## src/rtl/reg_fetch_pkg.sv

```systemverilog
// -----------------------------------------------------------------------------
// reg_fetch_pkg
// Shared parameters for the operand-fetch stage and the register stack:
//   NIB_SIZE       register-number width
//   WORD_SIZE      data word width
//   OP_SIZE        opcode width (passed through untouched)
//   REG_STACK_SIZE number of registers in the register stack
// Also holds the fetch-stage state encoding and a writeback-match helper.
// -----------------------------------------------------------------------------
package reg_fetch_pkg;

   localparam int NIB_SIZE       = 4;
   localparam int WORD_SIZE      = 16;
   localparam int OP_SIZE        = 4;
   localparam int REG_STACK_SIZE = 16;

   typedef enum logic [1:0] {
      FETCH_EMPTY = 2'd0,
      FETCH_READ  = 2'd1,
      FETCH_VALID = 2'd2
   } fetch_state_e;

   // True when the writeback in flight this cycle targets register num.
   function automatic logic wb_hit(input logic                en,
                                   input logic [NIB_SIZE-1:0] wb_num,
                                   input logic [NIB_SIZE-1:0] num);
      return en && (wb_num == num);
   endfunction

endpackage

```

## src/rtl/reg_fetch_fwd_mux.sv

```systemverilog
// -----------------------------------------------------------------------------
// reg_fetch_fwd_mux
// Operand forwarding mux. Selects, in priority order:
//   1. the writeback value when this cycle's writeback targets reg_num
//   2. held_val when held_hit is set (earlier captured bypass or held operand)
//   3. stack_val (register stack read data)
// Ports:
//   reg_num                    source register of this operand
//   wb_enable, wb_num, wb_val  snooped writeback triple
//   held_val, held_hit         previously captured value and its valid flag
//   stack_val                  register stack read data
//   fwd_val                    forwarded operand word
// -----------------------------------------------------------------------------
module reg_fetch_fwd_mux
   import reg_fetch_pkg::*;
(
   input  logic [NIB_SIZE-1:0]  reg_num,
   input  logic                 wb_enable,
   input  logic [NIB_SIZE-1:0]  wb_num,
   input  logic [WORD_SIZE-1:0] wb_val,
   input  logic [WORD_SIZE-1:0] held_val,
   input  logic                 held_hit,
   input  logic [WORD_SIZE-1:0] stack_val,
   output logic [WORD_SIZE-1:0] fwd_val
);

   always_comb begin
      fwd_val = stack_val;
      if (wb_hit(wb_enable, wb_num, reg_num)) begin
         fwd_val = wb_val;
      end else if (held_hit) begin
         fwd_val = held_val;
      end
   end

endmodule

```

## src/rtl/reg_fetch.sv

```systemverilog
// -----------------------------------------------------------------------------
// reg_fetch
// Operand-fetch stage in front of the register stack. Accepts decoded
// instructions (valid/ready), strobes a read of both sources into the
// register stack, captures the registered read data one cycle later and
// presents operands to execute (valid/ready). Accept at edge N gives
// out_valid from edge N+2.
//
// Ports:
//   clk, rst_n                 clock, asynchronous active-low reset
//   flush                      synchronous discard of held/in-flight work
//   in_valid/in_ready          decode-side handshake
//   in_src1/in_src2/in_dest/in_op  decoded instruction fields
//   rs_num1/rs_num2/rs_get_enable  register stack read request
//   rs_out1/rs_out2            register stack data (cycle after strobe)
//   wb_enable/wb_num/wb_val    snooped writeback (never driven from here)
//   out_valid/out_ready        execute-side handshake
//   out_a/out_b/out_dest/out_op    operands and pass-through fields
//
// Configuration macro: REG_FETCH_BYPASS_EN
//   defined   - writeback forwarding at accept, in READ and while stalled
//   undefined - no forwarding; operands are the register stack values read
//               at the accept edge (hazards must be avoided by scheduling)
// -----------------------------------------------------------------------------
module reg_fetch
   import reg_fetch_pkg::*;
(
   input  logic                 clk,
   input  logic                 rst_n,
   input  logic                 flush,
   input  logic                 in_valid,
   output logic                 in_ready,
   input  logic [NIB_SIZE-1:0]  in_src1,
   input  logic [NIB_SIZE-1:0]  in_src2,
   input  logic [NIB_SIZE-1:0]  in_dest,
   input  logic [OP_SIZE-1:0]   in_op,
   output logic [NIB_SIZE-1:0]  rs_num1,
   output logic [NIB_SIZE-1:0]  rs_num2,
   output logic                 rs_get_enable,
   input  logic [WORD_SIZE-1:0] rs_out1,
   input  logic [WORD_SIZE-1:0] rs_out2,
   input  logic                 wb_enable,
   input  logic [NIB_SIZE-1:0]  wb_num,
   input  logic [WORD_SIZE-1:0] wb_val,
   output logic                 out_valid,
   input  logic                 out_ready,
   output logic [WORD_SIZE-1:0] out_a,
   output logic [WORD_SIZE-1:0] out_b,
   output logic [NIB_SIZE-1:0]  out_dest,
   output logic [OP_SIZE-1:0]   out_op
);

   fetch_state_e         state_q, state_d;
   logic                 accept;
   logic [NIB_SIZE-1:0]  rs_num1_q, rs_num1_d, rs_num2_q, rs_num2_d;
   logic [NIB_SIZE-1:0]  dest_q, dest_d;
   logic [OP_SIZE-1:0]   op_q, op_d;
   logic [WORD_SIZE-1:0] a_q, a_d, b_q, b_d;
   logic [WORD_SIZE-1:0] fwd_a, fwd_b;

   // in_ready is gated by rst_n so it reads 0 for the whole reset window.
   always_comb begin
      in_ready = 1'b0;
      case (state_q)
         FETCH_EMPTY: in_ready = 1'b1;
         FETCH_VALID: in_ready = out_ready;
         default:     in_ready = 1'b0;
      endcase
      if (flush || !rst_n) begin
         in_ready = 1'b0;
      end
      accept        = in_valid && in_ready;
      rs_get_enable = accept;
   end

   always_comb begin
      state_d   = state_q;
      rs_num1_d = rs_num1_q;
      rs_num2_d = rs_num2_q;
      dest_d    = dest_q;
      op_d      = op_q;
      a_d       = a_q;
      b_d       = b_q;

      if (accept) begin
         rs_num1_d = in_src1;
         rs_num2_d = in_src2;
         dest_d    = in_dest;
         op_d      = in_op;
      end

      case (state_q)
         FETCH_EMPTY: begin
            if (accept) state_d = FETCH_READ;
         end
         FETCH_READ: begin
            a_d     = fwd_a;
            b_d     = fwd_b;
            state_d = FETCH_VALID;
         end
         FETCH_VALID: begin
            // Refresh the held operands so stalled writebacks stick.
            a_d = fwd_a;
            b_d = fwd_b;
            if (out_ready) state_d = accept ? FETCH_READ : FETCH_EMPTY;
         end
         default: state_d = FETCH_EMPTY;
      endcase

      if (flush) begin
         state_d = FETCH_EMPTY;
      end
   end

   always_ff @(posedge clk or negedge rst_n) begin
      if (!rst_n) begin
         state_q   <= FETCH_EMPTY;
         rs_num1_q <= '0;
         rs_num2_q <= '0;
         dest_q    <= '0;
         op_q      <= '0;
         a_q       <= '0;
         b_q       <= '0;
      end else begin
         state_q   <= state_d;
         rs_num1_q <= rs_num1_d;
         rs_num2_q <= rs_num2_d;
         dest_q    <= dest_d;
         op_q      <= op_d;
         a_q       <= a_d;
         b_q       <= b_d;
      end
   end

   assign rs_num1   = rs_num1_d;
   assign rs_num2   = rs_num2_d;
   assign out_valid = (state_q == FETCH_VALID);
   assign out_a     = out_valid ? fwd_a : a_q;
   assign out_b     = out_valid ? fwd_b : b_q;
   assign out_dest  = dest_q;
   assign out_op    = op_q;

`ifdef REG_FETCH_BYPASS_EN
   logic [NIB_SIZE-1:0]  src1_q, src1_d, src2_q, src2_d;
   logic [WORD_SIZE-1:0] byp1_q, byp1_d, byp2_q, byp2_d;
   logic                 hit1_q, hit1_d, hit2_q, hit2_d;

   // The stack returns the pre-write value when a write lands on the accept
   // edge, so that write is captured here and replayed during READ.
   always_comb begin
      src1_d = src1_q;
      src2_d = src2_q;
      byp1_d = byp1_q;
      byp2_d = byp2_q;
      hit1_d = hit1_q;
      hit2_d = hit2_q;
      if (accept) begin
         src1_d = in_src1;
         src2_d = in_src2;
         byp1_d = wb_val;
         byp2_d = wb_val;
         hit1_d = wb_hit(wb_enable, wb_num, in_src1);
         hit2_d = wb_hit(wb_enable, wb_num, in_src2);
      end
   end

   always_ff @(posedge clk or negedge rst_n) begin
      if (!rst_n) begin
         src1_q <= '0;
         src2_q <= '0;
         byp1_q <= '0;
         byp2_q <= '0;
         hit1_q <= 1'b0;
         hit2_q <= 1'b0;
      end else begin
         src1_q <= src1_d;
         src2_q <= src2_d;
         byp1_q <= byp1_d;
         byp2_q <= byp2_d;
         hit1_q <= hit1_d;
         hit2_q <= hit2_d;
      end
   end

   // In READ the held value is the accept-edge bypass; in VALID it is the
   // latched operand, which always takes priority over the stack data.
   reg_fetch_fwd_mux u_fwd_a (
      .reg_num   (src1_q),
      .wb_enable (wb_enable),
      .wb_num    (wb_num),
      .wb_val    (wb_val),
      .held_val  (out_valid ? a_q : byp1_q),
      .held_hit  (out_valid | hit1_q),
      .stack_val (rs_out1),
      .fwd_val   (fwd_a)
   );

   reg_fetch_fwd_mux u_fwd_b (
      .reg_num   (src2_q),
      .wb_enable (wb_enable),
      .wb_num    (wb_num),
      .wb_val    (wb_val),
      .held_val  (out_valid ? b_q : byp2_q),
      .held_hit  (out_valid | hit2_q),
      .stack_val (rs_out2),
      .fwd_val   (fwd_b)
   );
`else
   logic unused_wb;
   assign unused_wb = ^{wb_enable, wb_num, wb_val};

   // Writeback enable tied low: the comparator folds away and the mux only
   // chooses between the stack data (READ) and the held operand (VALID).
   reg_fetch_fwd_mux u_fwd_a (
      .reg_num   ({NIB_SIZE{1'b0}}),
      .wb_enable (1'b0),
      .wb_num    ({NIB_SIZE{1'b0}}),
      .wb_val    ({WORD_SIZE{1'b0}}),
      .held_val  (a_q),
      .held_hit  (out_valid),
      .stack_val (rs_out1),
      .fwd_val   (fwd_a)
   );

   reg_fetch_fwd_mux u_fwd_b (
      .reg_num   ({NIB_SIZE{1'b0}}),
      .wb_enable (1'b0),
      .wb_num    ({NIB_SIZE{1'b0}}),
      .wb_val    ({WORD_SIZE{1'b0}}),
      .held_val  (b_q),
      .held_hit  (out_valid),
      .stack_val (rs_out2),
      .fwd_val   (fwd_b)
   );
`endif

endmodule
```

## config.mk

```make
export PLATFORM = asap7
export DESIGN_NAME = reg_fetch
export DESIGN_NICKNAME = d
export VERILOG_FILES = /design/src/rtl/reg_fetch_pkg.sv /design/src/rtl/reg_fetch_fwd_mux.sv /design/src/rtl/reg_fetch.sv
export SDC_FILE = /design/constraint.sdc
export NUM_CORES = 1
export LEC_CHECK = 0
export BUFFER_PORTS_ARGS = -buffer_cell BUFx2_ASAP7_75t_R
export CORE_MARGIN = 1
export CORE_UTILIZATION = 45
export CORNER = TC
export CTS_BUF_LIST = BUFx8_ASAP7_75t_R
export CTS_CLUSTER_DIAMETER = 50
export CTS_CLUSTER_SIZE = 28
export DETAILED_ROUTE_END_ITERATION = 8
export PLACE_DENSITY = 0.8
export SYNTH_ARGS = -nofsm -noshare
export SYNTH_HDL_FRONTEND = slang
export SYNTH_SLANG_ARGS = --single-unit
```

## constraint.sdc

```tcl
# times in ps, capacitances in fF
create_clock -name clk -period 467 [get_ports clk]
set_input_delay 93.4 -clock clk [delete_from_list [all_inputs] [get_ports clk]]
set_output_delay 93.4 -clock clk [all_outputs]
set_load 1 [all_outputs]
```

==> impl_metrics.env <==
export IMPL_status="complete, no violations"
export IMPL_synthArstFlopShare_pct=100
export IMPL_r2r_start="state_q[1]"
export IMPL_p_per_area_nw_per_um2=7440
export IMPL_r2r_end="b_q[0]"
export IMPL_synth_seq_cells=50
export IMPL_timing_setup_tns_ps=0
export IMPL_postCtsSetupBuffers=0
export IMPL_fin_util_pct=62.4
export IMPL_synth_compound_area_share_pct=15.4
export IMPL_leakagePower_nw=28.5
export IMPL_grt_pass1_wl_um=1160
export IMPL_startpoint="state_q[1]"
export IMPL_synth_main_ff_cell="DFFASRHQNx1"
export IMPL_synthDominantCellAreaShare_pct=57.5
export IMPL_die_w_um=10.6
export IMPL_grt_pass1_vias=2500
export IMPL_cts_tree="built"
export IMPL_dieHeight_um=10.6
export IMPL_track_usage_pct=8.01
export IMPL_fin_crit_sh_pct=89.3
export IMPL_hold_class="in2async"
export IMPL_grt_overflow_total=0
export IMPL_start_util_pct=46.4
export IMPL_dr_total_vias=2607
export IMPL_finalPower_mw=0.329
export IMPL_synthCells=226
export IMPL_wl_um=722
export IMPL_synth_seq_area_share_pct=57.5
export IMPL_grt_max_degree=37
export IMPL_setup_viol=0
export IMPL_drt_initial_drc_count=86
export IMPL_insertion_delay_ps=48
export IMPL_drc=0
export IMPL_rr_worst_depth=3
export IMPL_gp_congestion=0.514
export IMPL_diodes=0
export IMPL_io_pins=125
export IMPL_drv_slew=0
export IMPL_ant_nets=0
export IMPL_h_tree_depth=2
export IMPL_setup_worst_path_end="rs_num2[2]"
export IMPL_synthSimpleGateAreaFrac_pct=15.1
export IMPL_drt_pass1_iterations=3
export IMPL_crit_type="reg2out"
export IMPL_syn_area_per_cell_um2=0.146
export IMPL_drive_above_1_share_pct=36.2
export IMPL_nNetsFinal=446
export IMPL_required_ps=374
export IMPL_path_clk_slew_ps=19
export IMPL_irDropWorstVdd_mv=1.98
export IMPL_dpl_hpwl_um=530
export IMPL_synth_area_leader_cell="DFFASRHQNx1"
export IMPL_max_freq_mhz=2400
export IMPL_wire_per_inst_um=1.66
export IMPL_cpMaxStageDelayCell="OAI21x1"
export IMPL_cts_sink_count=50
export IMPL_yosysWarnings=1
export IMPL_path_cells="BUFx3 -> OAI21x1 -> OR5x1 -> OA21x2 -> BUFx2"
export IMPL_viasPerCell=5.99
export IMPL_cts_buffers_inserted=5
export IMPL_dieArea_um2=111
export IMPL_core_um2=71.0
export IMPL_tightest_slew_ps=240
export IMPL_synth_area_top_cells="DFFASRHQNx1 (58%), AO21x1 (8.5%), AND3x1 (7.7%)"
export IMPL_cts_path_max_buffers=2
export IMPL_worstPathArrival_ps=324
export IMPL_r2r_setup_slack_ps=154
export IMPL_root_buffer="BUFx8"
export IMPL_final_min_clock_period_ps=417
export IMPL_relSlewSlack_pct=25.1
export IMPL_fin_skew_ps=2.37
export IMPL_synth_comb_area_leader="compound AO/OA/AOI/OAI gates"
export IMPL_start_kind="flop"
export IMPL_final_hold_viol_count=0
export IMPL_synthXorXnorAreaFrac_pct=0
export IMPL_synth_adder_area_share_pct=0
export IMPL_rows=31
export IMPL_synth_area_um2=32.9
export IMPL_worstPathMaxFanout=36
export IMPL_cts_resized_gates=0
export IMPL_hold_buffers=0
export IMPL_worstSetupEndpointType="primary output"
export IMPL_port_buffers=103
export IMPL_netlist_top_cells_count="INVx1 (53), DFFASRHQNx1 (50), AO21x1 (32)"
export IMPL_rsz0062_at_grt="no"
export IMPL_synth_most_common_cell="INVx1"
export IMPL_area_growth_pct=34.4
export IMPL_max_cap_violations=0
export IMPL_synthDistinctLibCells=17
export IMPL_max_stage_delay_ps=73
power by group:
group / total (mW) / internal (mW) / switching [mW]
clock network: 0.0824 / 0.0396 / 0.0428
registers: 0.147 / 0.140 / 0.00733
logic: 0.0998 / 0.0522 / 0.0477
total: 0.329 / 0.231 / 0.0978
metrics by stage:
stage	hold slack [ps]	instances	setup slack [ps]	instance area [um^2]
CTS	46.0	435	47.0	44.3
detailed placement	69.6	427	78.1	43.2
global route	46.3	435	32.3	44.3
global placement	69.5	427	79.9	43.2
finish	44.9	435	49.9	44.3
floorplan	71.3	275	147	35.1
layer usage:
layer	share of wire (%)	global-route usage (%)	vias to the layer above	wire length, um
M1	-	-	985	-
M2	35	17.3	1384	250
M3	44	14.8	188	319
M4	15	4.38	50	108
M5	6.0	3.19	0	43
M6	0	0	0	0
M7	0	0	-	0
worst min-delay path by stage:
stage	slack, ps	start	endpoint	depth (start not counted)
floorplan	71	rs_num1_q[3]	rs_num1_q[3]	2
global placement	69	b_q[9]	b_q[9]	2
detailed placement	70	a_q[15]	a_q[15]	2
CTS	46	rst_n	rs_num1_q[2]	1
global route	46	rst_n	out_op[3]	1
finish	45	rst_n	out_op[3]	1
cells in the final DEF (no fill, tap or decap):
master       synthesis  final
AND4x1               2      2
INVx4                0      2
BUFx2               13    103
NOR2x1               1      1
AOI21x1              1      1
INVx1               53     53
AND3x1              29     29
DFFASRHQNx1         50     50
AO21x1              32     32
OR3x1                2      2
NAND2x1              1      1
OR5x1               16     16
OA21x2              20     20
TIEHIx1              1     50
BUFx8                0      5
OAI21x1              1      1
BUFx3                1      4
INVx3                0      1
kinds of logic after synthesis:
logic type      Yosys count
flops                    50
buf+inv                  70
other cells               1
compound gates           54
simple gates             51
registers in the layout, summed over array words and instances, names as in the netlist:
register	cells
b_q	16
a_q	16
state_q	2
rs_num1_q	4
rs_num2_q	4
out_op	4
out_dest	4
critical path, delay by kind of cell, from the launching register on:
| family | cells | cell delay (ps) |
|---|---|---|
| AO/OA/AOI/OAI | 2 | 97 |
| flip-flops | 1 | 63 |
| AND/OR/NAND/NOR | 1 | 44 |
| buffers and inverters | 2 | 68 |
final cells by class:
cell class,instances,area (um^2)
Tap cell,62,1.81
Timing Repair Buffer,107,7.86
Clock buffer,5,0.875
Inverter,53,2.32
Clock inverter,3,0.248
Sequential cell,50,19.0
Fill cell,394,26.7
Multi-Input combinational cell,105,10.0
Tie cell,50,2.19
Power figures use the tool's default switching activity.
